<file path="config.mk">
export PLATFORM = ihp-sg13g2
export DESIGN_NAME = instruction_cache_flat
export DESIGN_NICKNAME = d
export VERILOG_FILES = /design/src/rtl/cache_pkg.sv /design/src/rtl/instruction_cache_if.sv /design/src/rtl/cache_line_array.sv /design/src/rtl/instruction_cache.sv /design/src/flat_wrapper.sv
export SDC_FILE = /design/constraint.sdc
export NUM_CORES = 1
export LEC_CHECK = 0
export BUFFER_PORTS_ARGS = -buffer_cell sg13g2_buf_4
export CORE_AREA = 18 18 530 533
export CTS_CLUSTER_DIAMETER = 60
export DETAILED_ROUTE_END_ITERATION = 16
export DIE_AREA = 0 0 548 551
export PLACE_DENSITY = 0.64
export SKIP_LAST_GASP = 1
export SYNTH_ARGS = -nofsm -noshare
export SYNTH_HDL_FRONTEND = slang
export SYNTH_HIERARCHICAL = 1
export SYNTH_SLANG_ARGS = --single-unit
export TNS_END_PERCENT = 50
</file>
<file path="constraint.sdc">
create_clock -name clk -period 5.6 [get_ports clk]
set_input_delay 0.28 -clock clk [delete_from_list [all_inputs] [get_ports clk]]
set_output_delay 0.28 -clock clk [all_outputs]
set_load 0.02 [all_outputs]
</file>
<file path="src/rtl/cache_pkg.sv">
// Shared cache definitions: FSM state encoding and block geometry constants.
// Latency: none, this file holds only types, constants and a helper function.
// Backpressure: none, this file has no handshake.
package cache_pkg;

   typedef enum logic [1:0] {
      IDLE     = 2'd0,
      MEM_READ = 2'd1,
      UPDATE   = 2'd2
   } cache_state_t;

   localparam int WORDS      = 4;
   localparam int WORD_W     = 32;
   localparam int BLOCK_W    = WORDS * WORD_W;
   localparam int BLK_ADDR_W = 28;   // address[31:4]

   // Pick one 32-bit word out of a block; word 0 sits in the low bits.
   function automatic logic [WORD_W-1:0] select_word(input logic [BLOCK_W-1:0] blk,
                                                     input logic [1:0]         word);
      return blk[word*WORD_W +: WORD_W];
   endfunction

endpackage

</file>
<file path="src/rtl/instruction_cache_if.sv">
// Fetch-side and memory-side signals of the instruction cache, bundled together.
// Latency: none, this is wiring only.
// Backpressure: busywait stalls the fetch unit; mem_busywait stalls the cache.
interface instruction_cache_if;
   import cache_pkg::*;

   logic                  read;
   logic [31:0]           address;
   logic                  flush;
   logic [WORD_W-1:0]     instruction;
   logic                  busywait;
   logic                  mem_read;
   logic [BLK_ADDR_W-1:0] mem_address;
   logic [BLOCK_W-1:0]    mem_readdata;
   logic                  mem_busywait;

   // The cache side.
   modport slave (
      input  read, address, flush, mem_readdata, mem_busywait,
      output instruction, busywait, mem_read, mem_address
   );

   // The fetch unit and memory side.
   modport master (
      output read, address, flush, mem_readdata, mem_busywait,
      input  instruction, busywait, mem_read, mem_address
   );
endinterface

</file>
<file path="src/rtl/cache_line_array.sv">
// Valid/tag/block storage for a direct-mapped cache, with a bulk invalidate.
// Latency: the read port is combinational; writes and invalidation land on the next edge.
// Backpressure: none, the array accepts a write or invalidate in every cycle.
module cache_line_array
   import cache_pkg::*;
#(
   parameter  int LINES = 8,
   localparam int IDX_W = $clog2(LINES),
   localparam int TAG_W = BLK_ADDR_W - IDX_W
) (
   input  logic               clk,
   input  logic               reset,
   input  logic [IDX_W-1:0]   rd_index,
   output logic               rd_valid,
   output logic [TAG_W-1:0]   rd_tag,
   output logic [BLOCK_W-1:0] rd_block,
   input  logic               wr_en,
   input  logic [IDX_W-1:0]   wr_index,
   input  logic [TAG_W-1:0]   wr_tag,
   input  logic [BLOCK_W-1:0] wr_block,
   input  logic               invalidate_all
);

   logic [LINES-1:0]   valid_q;
   logic [TAG_W-1:0]   tag_q  [LINES];
   logic [BLOCK_W-1:0] data_q [LINES];

   // Valid bits: invalidation wins over a simultaneous fill of the same line.
   always_ff @(posedge clk) begin
      if (reset) begin
         valid_q <= '0;
      end else if (invalidate_all) begin
         valid_q <= '0;
      end else if (wr_en) begin
         valid_q[wr_index] <= 1'b1;
      end
   end

   // Tag and block storage; contents are meaningless until the valid bit is set.
   always_ff @(posedge clk) begin
      if (wr_en) begin
         tag_q[wr_index]  <= wr_tag;
         data_q[wr_index] <= wr_block;
      end
   end

   assign rd_valid = valid_q[rd_index];
   assign rd_tag   = tag_q[rd_index];
   assign rd_block = data_q[rd_index];

endmodule

</file>
<file path="src/rtl/instruction_cache.sv">
// Direct-mapped read-only instruction cache with whole-block refill and flush.
// Latency: a hit returns data in the same cycle; a miss stalls for M+3 cycles.
// Backpressure: busywait holds the fetch unit; mem_busywait holds the refill in MEM_READ.
module instruction_cache
   import cache_pkg::*;
#(
   parameter int LINES = 8
) (
   input  logic                clk,
   input  logic                reset,
   instruction_cache_if.slave  bus
);

   localparam int IDX_W = $clog2(LINES);
   localparam int TAG_W = BLK_ADDR_W - IDX_W;

   cache_state_t          state_q, state_d;
   logic [BLK_ADDR_W-1:0] blk_addr_q;
   logic [BLOCK_W-1:0]    fill_q;
   logic                  flush_pend_q;

   logic [BLK_ADDR_W-1:0] blk_addr;
   logic [IDX_W-1:0]      index;
   logic [TAG_W-1:0]      tag;
   logic                  rd_valid;
   logic [TAG_W-1:0]      rd_tag;
   logic [BLOCK_W-1:0]    rd_block;
   logic                  hit;
   logic                  invalidate_all;

   assign blk_addr = bus.address[31:4];
   assign index    = blk_addr[IDX_W-1:0];
   assign tag      = blk_addr[BLK_ADDR_W-1:IDX_W];

   // Only meaningful in IDLE; the FSM ignores it elsewhere.
   assign hit = bus.read && rd_valid && (rd_tag == tag);

   // A flush seen in IDLE applies at once; one seen mid-refill waits for UPDATE,
   // so the freshly written line is dropped as well.
   assign invalidate_all = ((state_q == IDLE) && bus.flush) ||
                           ((state_q == UPDATE) && (flush_pend_q || bus.flush));

   cache_line_array #(.LINES(LINES)) u_lines (
      .clk            (clk),
      .reset          (reset),
      .rd_index       (index),
      .rd_valid       (rd_valid),
      .rd_tag         (rd_tag),
      .rd_block       (rd_block),
      .wr_en          (state_q == UPDATE),
      .wr_index       (blk_addr_q[IDX_W-1:0]),
      .wr_tag         (blk_addr_q[BLK_ADDR_W-1:IDX_W]),
      .wr_block       (fill_q),
      .invalidate_all (invalidate_all)
   );

   // State register and the pending-flush flag; reset abandons any refill in flight.
   always_ff @(posedge clk) begin
      if (reset) begin
         state_q      <= IDLE;
         flush_pend_q <= 1'b0;
      end else begin
         state_q <= state_d;
         if (state_q == UPDATE) begin
            flush_pend_q <= 1'b0;
         end else if ((state_q == MEM_READ) && bus.flush) begin
            flush_pend_q <= 1'b1;
         end
      end
   end

   // Latch the block address on entering MEM_READ and capture the refill data
   // in the cycle memory drops its busy.
   always_ff @(posedge clk) begin
      if ((state_q == IDLE) && (state_d == MEM_READ)) begin
         blk_addr_q <= blk_addr;
      end
      if ((state_q == MEM_READ) && !bus.mem_busywait) begin
         fill_q <= bus.mem_readdata;
      end
   end

   // Next-state and output decode.
   always_comb begin
      state_d         = state_q;
      bus.busywait    = 1'b0;
      bus.instruction = '0;
      bus.mem_read    = 1'b0;
      bus.mem_address = '0;
      case (state_q)
         IDLE: begin
            if (hit) begin
               bus.instruction = select_word(rd_block, bus.address[3:2]);
            end else if (bus.read) begin
               bus.busywait = 1'b1;
               state_d      = MEM_READ;
            end
         end
         MEM_READ: begin
            bus.busywait    = 1'b1;
            bus.mem_read    = 1'b1;
            bus.mem_address = blk_addr_q;
            if (!bus.mem_busywait) begin
               state_d = UPDATE;
            end
         end
         UPDATE: begin
            bus.busywait = 1'b1;
            state_d      = IDLE;
         end
         default: begin
            state_d = IDLE;
         end
      endcase
   end

endmodule

</file>
<file path="src/flat_wrapper.sv">
// flat-port wrapper written by rule: the top's interface ports become plain ports
module instruction_cache_flat import cache_pkg::*;
#(
   parameter int LINES = 8
)
  (clk, reset, bus_read, bus_address, bus_flush, bus_mem_readdata, bus_mem_busywait, bus_instruction, bus_busywait, bus_mem_read, bus_mem_address);
  instruction_cache_if bus_i ();
  input  logic clk;
  input  logic reset;
  input wire logic [$bits(bus_i.read)-1:0] bus_read;
  input wire logic [$bits(bus_i.address)-1:0] bus_address;
  input wire logic [$bits(bus_i.flush)-1:0] bus_flush;
  input wire logic [$bits(bus_i.mem_readdata)-1:0] bus_mem_readdata;
  input wire logic [$bits(bus_i.mem_busywait)-1:0] bus_mem_busywait;
  output wire logic [$bits(bus_i.instruction)-1:0] bus_instruction;
  output wire logic [$bits(bus_i.busywait)-1:0] bus_busywait;
  output wire logic [$bits(bus_i.mem_read)-1:0] bus_mem_read;
  output wire logic [$bits(bus_i.mem_address)-1:0] bus_mem_address;
  assign bus_i.read = bus_read;
  assign bus_i.address = bus_address;
  assign bus_i.flush = bus_flush;
  assign bus_i.mem_readdata = bus_mem_readdata;
  assign bus_i.mem_busywait = bus_mem_busywait;
  assign bus_instruction = bus_i.instruction;
  assign bus_busywait = bus_i.busywait;
  assign bus_mem_read = bus_i.mem_read;
  assign bus_mem_address = bus_i.mem_address;
  instruction_cache #(.LINES(LINES)) u_core (.clk(clk), .reset(reset), .bus(bus_i));
endmodule
</file>
==> results of run 1 <==
==> per-stage QoR <==
stage | power, mW | cells
2_1_floorplan | 19.6 | 5247
3_3_place_gp | 20.6 | 5570
3_5_place_dp | 20.7 | 5570
4_1_cts | 30.5 | 6021
5_1_grt | 31.3 | 6021
6_report | 30.3 | 6021
==> layout by cell type (no fill, tap or decap), drive strengths merged, types with 15 or more instances in the layout <==
master       count
dlygate4sd3    157
nor2b           15
mux2          1534
tiehi         1391
and2            62
dfrbpq        1391
buf           1002
mux4           340
xor2            23
inv             48
==> what timing repair did <==
item                                    in CTS  in global routing
endpoints found under the hold margin      156                  0
hold buffers                               157                  0
endpoints found under the setup margin       0                  0
==> area by class of cell <==
class,instances,area (um2)
fillers,13100,121000
flip-flops and latches,1391,68100
multi-input cells,2032,42400
clock buffers,252,11300
tie cells,1391,10100
repair buffers,907,9650
clock inverters,42,287
inverters,6,32.7
==> flip-flops by register name (all words and copies together) (netlist names) <==
signal / cells
u_core/u_lines/valid_q: 8
u_core/u_lines/data_q: 1024
u_core/flush_pend_q: 1
u_core/state_q: 2
u_core/blk_addr_q: 28
u_core/u_lines/tag_q: 200
u_core/fill_q: 128
==> critical path, stage by stage <==
cell and delay [ns]:
buf_4 0.11, buf_1 0.32, buf_1 0.25, buf_1 0.35, buf_1 0.36, buf_1 0.36, buf_1 0.40, mux4_1 0.32
mux2_1 0.14, mux4_1 0.25, and2_1 0.11, buf_4 0.09
==> Yosys cell counts, types with 6 or more instances <==
library cell / instances / area share
nor2b_1: 14 / 0.0011
buf_8: 78 / 0.016
mux4_1: 340 / 0.11
xor2_1: 23 / 0.0028
mux2_1: 1534 / 0.24
buf_1: 180 / 0.011
buf_16: 49 / 0.019
and2_1: 62 / 0.0048
nor2_1: 10 / 0.00062
nor4_1: 6 / 0.00056
buf_2: 43 / 0.0033
buf_4: 77 / 0.0095
dfrbpq_1: 1391 / 0.58
a21oi_1: 8 / 0.00062
inv_1: 6 / 0.00028
nand3_1: 6 / 0.00046
==> routing by layer <==
metal   global-route usage  vias to the layer above  wire, um
Metal5                   0                        -         2
Metal3               0.155                      148    100000
Metal4                   0                        2      1390
Metal1                   -                    18600         -
Metal2               0.210                    15700    113000
==> how the worst min path moves through the flow <==
stage | to | cells past startpoint | start | slack, ns
6_report | u_core/blk_addr_q[0]$_DFFE_PP_ | 4 | bus_read | 0.17
5_1_grt | u_core/blk_addr_q[0]$_DFFE_PP_ | 4 | bus_read | 0.06
3_3_place_gp | u_core/u_lines/valid_q[4]$_SDFFE_PP0P_ | 2 | u_core/u_lines/valid_q[4]$_SDFFE_PP0P_ | 0.28
3_5_place_dp | u_core/u_lines/valid_q[0]$_SDFFE_PP0P_ | 2 | u_core/u_lines/valid_q[0]$_SDFFE_PP0P_ | 0.29
4_1_cts | u_core/blk_addr_q[0]$_DFFE_PP_ | 4 | bus_read | 0.04
2_1_floorplan | u_core/u_lines/valid_q[4]$_SDFFE_PP0P_ | 2 | u_core/u_lines/valid_q[4]$_SDFFE_PP0P_ | 0.26
==> power by group through the flow <==
stage	sequential, mW	combinational [mW]	clock (mW)
after floorplan	17.0	2.59	0
after CTS	17.2	3.47	9.76
after global placement	17.3	3.34	0
final	17.2	3.43	9.67
after detailed placement	17.4	3.36	0
after global routing	17.4	3.75	10.1
==> kinds of logic (layout without fill, tap and decap cells) <==
group	Yosys count	after routing	share of synthesized area
AND/OR/NAND/NOR	122	122	0.00988
multiplexers	1874	1874	0.347
buffers and inverters	433	1207	0.0588
other	2	1391	0.000124
AO/OA/AOI/OAI	13	13	0.00105
XOR/XNOR	23	23	0.00284
flip-flops	1391	1391	0.580
==> impl_metrics.yaml, run 1 <==
status:
  outcome: "complete, but fails checks"
  violations: "fanout limit"
synthesis:
  syn_inst: 3858
  seq_area_frac_synth: 0.580
  synth_area_um2: 117000
  ys_ff_latch: 1391
  synth-warning-count: 5
  yosys_most_used_dff: "dfrbpq_1"
  synthDistinctLibCells: 30
  avgSynthCellArea_um2: 30.4
global_route:
  grt_pass1_vias: 39000
  grt_antenna_before_repair: 2
  grt.overflow.total: 0
  grt_pass1_wl_um: 315000
  track_usage: 0.0903
  grt_max_degree: 17
route:
  drt_iter0_drc: 1081
  ant_nets: 0
  num_vias: 34400
  remaining_drc_errors: 0
  avgViaCountPerCell: 5.72
  wl_per_cell_um: 35.5
  wl_um: 214000
  dr.pass1.iters: 4
worst_setup_path:
  r2r_start: "u_core/state_q[1]$_SDFF_PP0_"
  cp.arrival_ns: 3.35
  worst_r2r_endpoint: "u_core/u_lines/data_q[4][78]$_DFFE_PP_"
  cp-end-kind: "output pin"
  crit_path_start_kind: "input port"
  critPathKind: "in -> out"
  ff2ff_setup_slack_ns: 2.93
  critPathMaxFanout: 8
  required_ns: 5.32
  worstRegToRegCells: 8
  startpoint: "bus_address[6]"
  endpoint: "bus_instruction[17]"
sta:
  finalSetupTns_ns: 0
  drv_fanout: 1
  fin_crit_sh: 0.648
  fin_crit_ns: 3.63
  max_slew_margin: 0.567
  max_freq_ghz: 0.276
  fin_ws_ns: 1.97
  setup_viol: 0
  skew_ns: 0.0259
  slew_violations: 0
  worst_slew_pin_slew_ns: 1.09
  rsz0062_at_grt: "no"
  holdWs_ns: 0.174
  hold_viol: 0
layout:
  antenna_cells: 0
  areaGrowthSynthToFinish_pct: 20.8
  final_util: 0.540
  design_area_um2: 142000
  drive_gt1_frac: 0.0854
  layout.nets: 6132
floorplanning:
  initial_utilization: 0.447
  ios: 227
  dieArea_um2: 302000
  fp.dieH_um: 551
  rows: 136
  die_width_um: 548
  coreArea_um2: 263000
  tapcell.inserted: 0
pwr:
  leakage_nw: 8650
  power.switching_mw: 5.32
  intPower_mw: 25.0
  p_clk_frac: 0.319
  swShare: 0.175
  comb_power_share: 0.113
  seq_power_share: 0.568
  ir_worst_vdd_uv: 4950
  p_per_area_nw_per_um2: 214
clocking:
  cts_resized: 0
  cts_buffers: 238
  worstSkewPairLatency_ns: 0.45
  ctsRootBufferMaster: "buf_16"
  clock_sinks: 1391
  cts_tree: "built"
  cts_max_path_buffers: 4
  path_clk_slew_ns: 0.02
  post-cts-setup-buffers: 0
  clock_tree.htree_level_count: 5
job:
  cap_violations: 0
place:
  place_area_um2: 128000
  dp_hpwl_um: 160000
  pre_cts_ws_ns: 1.90
  io_buffers: 224
  gp_congestion: 0.492
worst_hold_path:
  min_path_type: "in -> reg"
No activity file was read; power rests on OpenSTA's default activity.
==> inputs of run 2 (changes only) <==
- PLACE_DENSITY: 0.64 -> 0.67
- clock period: 5.6 -> 3 ns (I/O delays scaled with it)
==> impl_metrics.yaml, run 2 (synthesis gave the netlist of run 1 again) <==
place:
  gp_congestion: 0.492
  pre_cts_ws_ns: 0.281
  place_area_um2: 128000
  dp_hpwl_um: 163000
  dp.cells: 5620
  io_buffers: 224
clocking:
  clock_sinks: 1391
  cts_buffers: 236
  clock_tree.htree_level_count: 5
  worstSkewPairLatency_ns: 0.45
  ctsRootBufferMaster: "buf_16"
  cts_resized: 0
  cts_max_path_buffers: 4
  cts_tree: "built"
  path_clk_slew_ns: 0.02
worst_setup_path:
  cp_slowest_cell: "buf_1"
  crit_path_frequent_cell: "buf_1"
  critPathMaxFanout: 8
  cp_cell_sequence: "buf_4 -> buf_8 -> buf_1 -> buf_1 -> buf_2 -> buf_1 -> mux4_1 -> mux2_1 -> mux4_1 -> and2_1 -> buf_4"
  crit_path_start_kind: "input port"
  cpPeakStageDelay_ns: 0.38
  required_ns: 2.85
  r2r_start: "u_core/state_q[1]$_SDFF_PP0_"
  startpoint: "bus_address[6]"
  critPathKind: "in -> out"
  cp.arrival_ns: 2.55
  cp_top_family: "buffers and inverters"
  cp-end-kind: "output pin"
  crit_buf_inv: 7
pwr:
  leakage_nw: 8630
  intPower_mw: 46.8
  power.switching_mw: 9.93
  p_per_area_nw_per_um2: 398
  p_clk_frac: 0.320
  seq_power_share: 0.567
  comb_power_share: 0.113
  swShare: 0.175
  finalPower_mw: 56.8
  ir_worst_vdd_uv: 19000
worst_hold_path:
  hp-start: "bus_address[4]"
  min_path_type: "in -> reg"
global_route:
  grt_pass1_wl_um: 318000
  grt.overflow.total: 0
  track_usage: 0.0912
  grt_pass1_vias: 39500
  grt_antenna_before_repair: 1
  grt_max_degree: 17
floorplanning:
  initial_utilization: 0.447
  die_width_um: 548
  dieArea_um2: 302000
  fp.dieH_um: 551
  rows: 136
  coreArea_um2: 263000
  ios: 227
  tapcell.inserted: 0
route:
  drt_iter0_drc: 1196
  num_vias: 34700
  avgViaCountPerCell: 5.72
  ant_nets: 0
  wl_metal2_um: 115000
  dr_wl_metal4_um: 992
  remaining_drc_errors: 0
  dr.pass1.iters: 4
  wl_per_cell_um: 35.7
  wl_um: 216000
  dr_wl_metal3_um: 101000
layout:
  layout.nets: 6183
  reg_top3: "u_core/u_lines/data_q (1024), u_core/u_lines/tag_q (200), u_core/fill_q (128)"
  layout.cells.most_common: "mux2_1"
  antenna_cells: 0
  final_cell_mix: "mux2_1 (1,534), dfrbpq_1 (1,391), tiehi (1,391)"
  ff_latch_area_um2: 68100
  fillers: 13000
  areaGrowthSynthToFinish_pct: 21.5
  regMostFlops: "u_core/u_lines/data_q"
  design_area_um2: 143000
  multi_input_area_um2: 42400
  largest_register_ffs: 1024
  final_util: 0.542
  drive_gt1_frac: 0.0945
  stdcell_count: 6066
sta:
  fin_ws_ns: 0.298
  skew_ns: 0.0192
  max_slew_margin: 0.808
  slew_violations: 0
  hold_viol: 0
  rsz0062_at_grt: "no"
  fin_crit_ns: 2.70
  worst_slew_pin_slew_ns: 0.481
  setup_viol: 0
  fin_crit_sh: 0.901
  drv_fanout: 1
  max_freq_ghz: 0.370
  holdWs_ns: 0.209
  finalSetupTns_ns: 0
status:
  violations: "fanout limit"
  outcome: "complete, but fails checks"
job:
  cap_violations: 0
-- run 2: cell count changes in the layout (fill, tap and decap cells not counted), sizes merged --
cell | before | now
buf | 1002 | 1058
dlygate4sd3 | 157 | 160
inv | 48 | 34
-- run 2: final cells by class --
cell class,count,share of cell area
Inverter,6,0.000229
Multi-Input combinational cell,2032,0.297
Timing Repair Buffer,960,0.0725
Tie cell,1391,0.0708
Sequential cell,1391,0.478
Clock inverter,28,0.00116
Clock buffer,258,0.0805
-- run 2: power by group through the flow --
stage	clock network [mW]	logic [mW]	registers (mW)
after detailed placement	0	6.29	32.4
after floorplan	0	4.84	31.8
after CTS	18.3	6.49	32.2
after global placement	0	6.21	32.3
final	18.2	6.41	32.2
after global routing	19.1	7.00	32.5
-- run 2: timing repair --
action,4_1_cts,5_1_grt
hold endpoints to repair,167,0
hold buffers,160,0
setup buffers,0,0
-- run 2: worst paths after layout --
check	endpoint	slack (ns)	depth (start not counted)
max	bus_instruction[20]	0.30	11
min	u_core/blk_addr_q[0]$_DFFE_PP_	0.21	3
max reg2reg	u_core/u_lines/tag_q[4][14]$_DFFE_PP_	0.83	6
min reg2reg	u_core/u_lines/valid_q[4]$_SDFFE_PP0P_	0.29	2
-- run 2: worst min-delay path: stages --
cell and delay (ns):
buf_4 0.10, buf_1 0.20, mux2_1 0.15
-- run 2: metal layers --
| layer | global-route usage | share of wire | vias to the layer above |
|---|---|---|---|
| Metal2 | 0.213 | 0.53 | 15900 |
| Metal4 | 0.000835 | 0.0046 | 0 |
| Metal5 | 0 | 0 | - |
| Metal1 | - | - | 18700 |
| Metal3 | 0.156 | 0.47 | 119 |
==> inputs of run 3 (changes only) <==
- ABC_AREA: not set -> 1
- CORE_AREA: 18 18 530 533 -> 18 18 562 565
- DIE_AREA: 0 0 548 551 -> 0 0 580 583
- PLACE_DENSITY: 0.67 -> 0.66
==> impl_metrics.yaml, run 3 <==
synthesis:
  yosysTopAreaCell: "dfrbpq_1"
  synth.area.top_cells: "dfrbpq_1 (51%), nand2_1 (15%), o21ai_1 (8.0%)"
  ys_ff_latch: 1391
  synth_area_um2: 133000
  synth-warning-count: 5
  syn_inst: 8776
  seq_area_frac_synth: 0.514
  synthDistinctLibCells: 29
  synth.most_common_cell: "nand2_1"
  synth_top_cell_area_share: 0.514
  avgSynthCellArea_um2: 15.1
  synthTopCellsByCount: "nand2_1 (2,816), dfrbpq_1 (1,391), o21ai_1 (1,169), inv_1 (972), nor2_1 (365)"
  yosys_most_used_dff: "dfrbpq_1"
route:
  dr_wl_metal4_um: 10400
  ant_nets: 0
  dr.pass1.iters: 5
  wl_per_cell_um: 24.3
  remaining_drc_errors: 0
  dr_wl_metal3_um: 122000
  wl_um: 272000
  drt_iter0_drc: 2904
  num_vias: 59900
  avgViaCountPerCell: 5.36
  wl_metal2_um: 139000
status:
  outcome: "complete, but fails checks"
  violations: "fanout limit"
floorplanning:
  fp.dieH_um: 583
  ios: 227
  rows: 144
  coreArea_um2: 296000
  tapcell.inserted: 0
  initial_utilization: 0.448
  die_width_um: 580
  dieArea_um2: 338000
worst_setup_path:
  cp.arrival_ns: 2.62
  required_ns: 2.85
  critPathMaxFanout: 8
  cp-end-kind: "output pin"
  cp_top_family: "buffers and inverters"
  crit_path_frequent_cell: "buf_1"
  crit_buf_inv: 8
  cp_cell_sequence: "dlygate4sd3_1 -> buf_4 -> buf_1 -> buf_1 -> buf_1 -> buf_2 -> buf_2 -> nand2_1 -> nand2_1 -> o21ai_1 -> o21ai_1 -> nor2b_2 -> buf_4"
  critPathKind: "in -> out"
  crit_path_start_kind: "input port"
  cp_slowest_cell: "dlygate4sd3_1"
  cpPeakStageDelay_ns: 0.36
clocking:
  cts_buffers: 249
  post-cts-setup-buffers: 0
  cts_max_path_buffers: 4
  worstSkewPairLatency_ns: 0.44
  clock_tree.htree_level_count: 5
  cts_tree: "built"
  path_clk_slew_ns: 0.02
  ctsRootBufferMaster: "buf_16"
  clock_sinks: 1391
layout:
  drive_gt1_frac: 0.0670
  areaGrowthSynthToFinish_pct: 18.9
  final_cell_mix: "nand2_1 (2,815), dfrbpq_1 (1,391), tiehi (1,391)"
  layout.cells.most_common: "nand2_1"
  layout.nets: 11300
  regMostFlops: "u_core/u_lines/data_q"
  stdcell_count: 11200
  final_util: 0.533
  largest_register_ffs: 1024
  reg_top3: "u_core/u_lines/data_q (1024), u_core/u_lines/tag_q (200), u_core/fill_q (128)"
sta:
  max_slew_margin: 0.576
  drv_fanout: 2
  finalSetupTns_ns: 0
  rsz0062_at_grt: "no"
  fin_crit_ns: 2.77
  skew_ns: 0.0132
  worst_slew_pin_slew_ns: 1.06
  max_freq_ghz: 0.362
  fin_crit_sh: 0.922
  holdWs_ns: 0.204
  hold_viol: 0
  slew_violations: 0
  setup_viol: 0
place:
  dp_hpwl_um: 210000
  dp.cells: 10700
  io_buffers: 224
  gp_congestion: 0.498
global_route:
  grt_max_degree: 17
  grt_pass1_wl_um: 413000
  track_usage: 0.102
  grt_pass1_vias: 59900
  grt_antenna_before_repair: 1
  grt.overflow.total: 0
pwr:
  ir_worst_vdd_uv: 17500
  finalPower_mw: 57.0
  leakage_nw: 9510
  p_per_area_nw_per_um2: 361
worst_hold_path:
  min_path_type: "in -> reg"
job:
  cap_violations: 0
-- run 3: final cells by class --
| class | count | area, um2 |
|---|---|---|
| antenna | 6 | 32.7 |
| clock buffer | 280 | 12400 |
| clock inverter | 63 | 435 |
| fill | 16800 | 138000 |
| inverter | 988 | 5430 |
| multi-input combinational | 5805 | 48400 |
| sequential | 1391 | 68100 |
| tie | 1391 | 10100 |
| timing repair buffer | 1263 | 12700 |
-- run 3: report_power, final --
part           total, mW  internal [mW]  switching [mW]
registers           31.1           29.9            1.27
logic               6.20           2.43            3.77
clock network       19.6           13.4            6.27
total               57.0           45.7            11.3
-- run 3: worst register-to-register path: stages (launching register included) --
cell and delay, ns:
dfrbpq_1 0.20, inv_2 0.05, nand2_1 0.06, inv_1 0.12, nand2_2 0.09, nor2_1 0.80, buf_8 0.29, buf_2 0.16
buf_1 0.20, nor2_1 0.07, a21oi_1 0.07
-- run 3: per-stage QoR --
stage                     setup slack [ns]  area, um2
after CTS                           0.0110     158000
after detailed placement             0.247     142000
after floorplan                       1.34     143000
final                                0.234     158000
after global routing                0.0124     158000
after global placement               0.251     142000
-- run 3: final timing paths --
kind | start | endpoint | slack, ns | depth (start not counted)
setup / recovery | bus_address[5] | bus_instruction[6] | 0.23 | 13
hold reg to reg | u_core/u_lines/tag_q[0][21]$_DFFE_PP_ | u_core/u_lines/tag_q[0][21]$_DFFE_PP_ | 0.28 | 2
hold / removal | bus_read | u_core/blk_addr_q[0]$_DFFE_PP_ | 0.20 | 5
setup reg to reg | u_core/state_q[0]$_SDFF_PP0_ | u_core/u_lines/data_q[7][54]$_DFFE_PP_ | 0.75 | 10
-- run 3: timing repair --
| item | CTS | global route |
|---|---|---|
| endpoints found under the setup margin | 0 | 25 |
| endpoints found under the hold margin | 166 | 0 |
| hold buffers | 162 | 0 |
| resized for setup | 0 | 12 |
-- run 3: routing by layer --
layer,vias up,part of all wire,track usage
Metal5,-,0.0015,0.000468
Metal4,13,0.038,0.00260
Metal3,1257,0.45,0.168
Metal2,26900,0.51,0.242
Metal1,31700,-,-
-- run 3: cells by family after synthesis --
group                  count (synthesis)  synth area share
AND/OR/NAND/NOR                     4145             0.242
buffers and inverters               1578             0.121
AO/OA/AOI/OAI                       1521             0.104
flip-flops                          1391             0.514
multiplexers                         128            0.0175
XOR/XNOR                              11           0.00120
other                                  2          0.000109
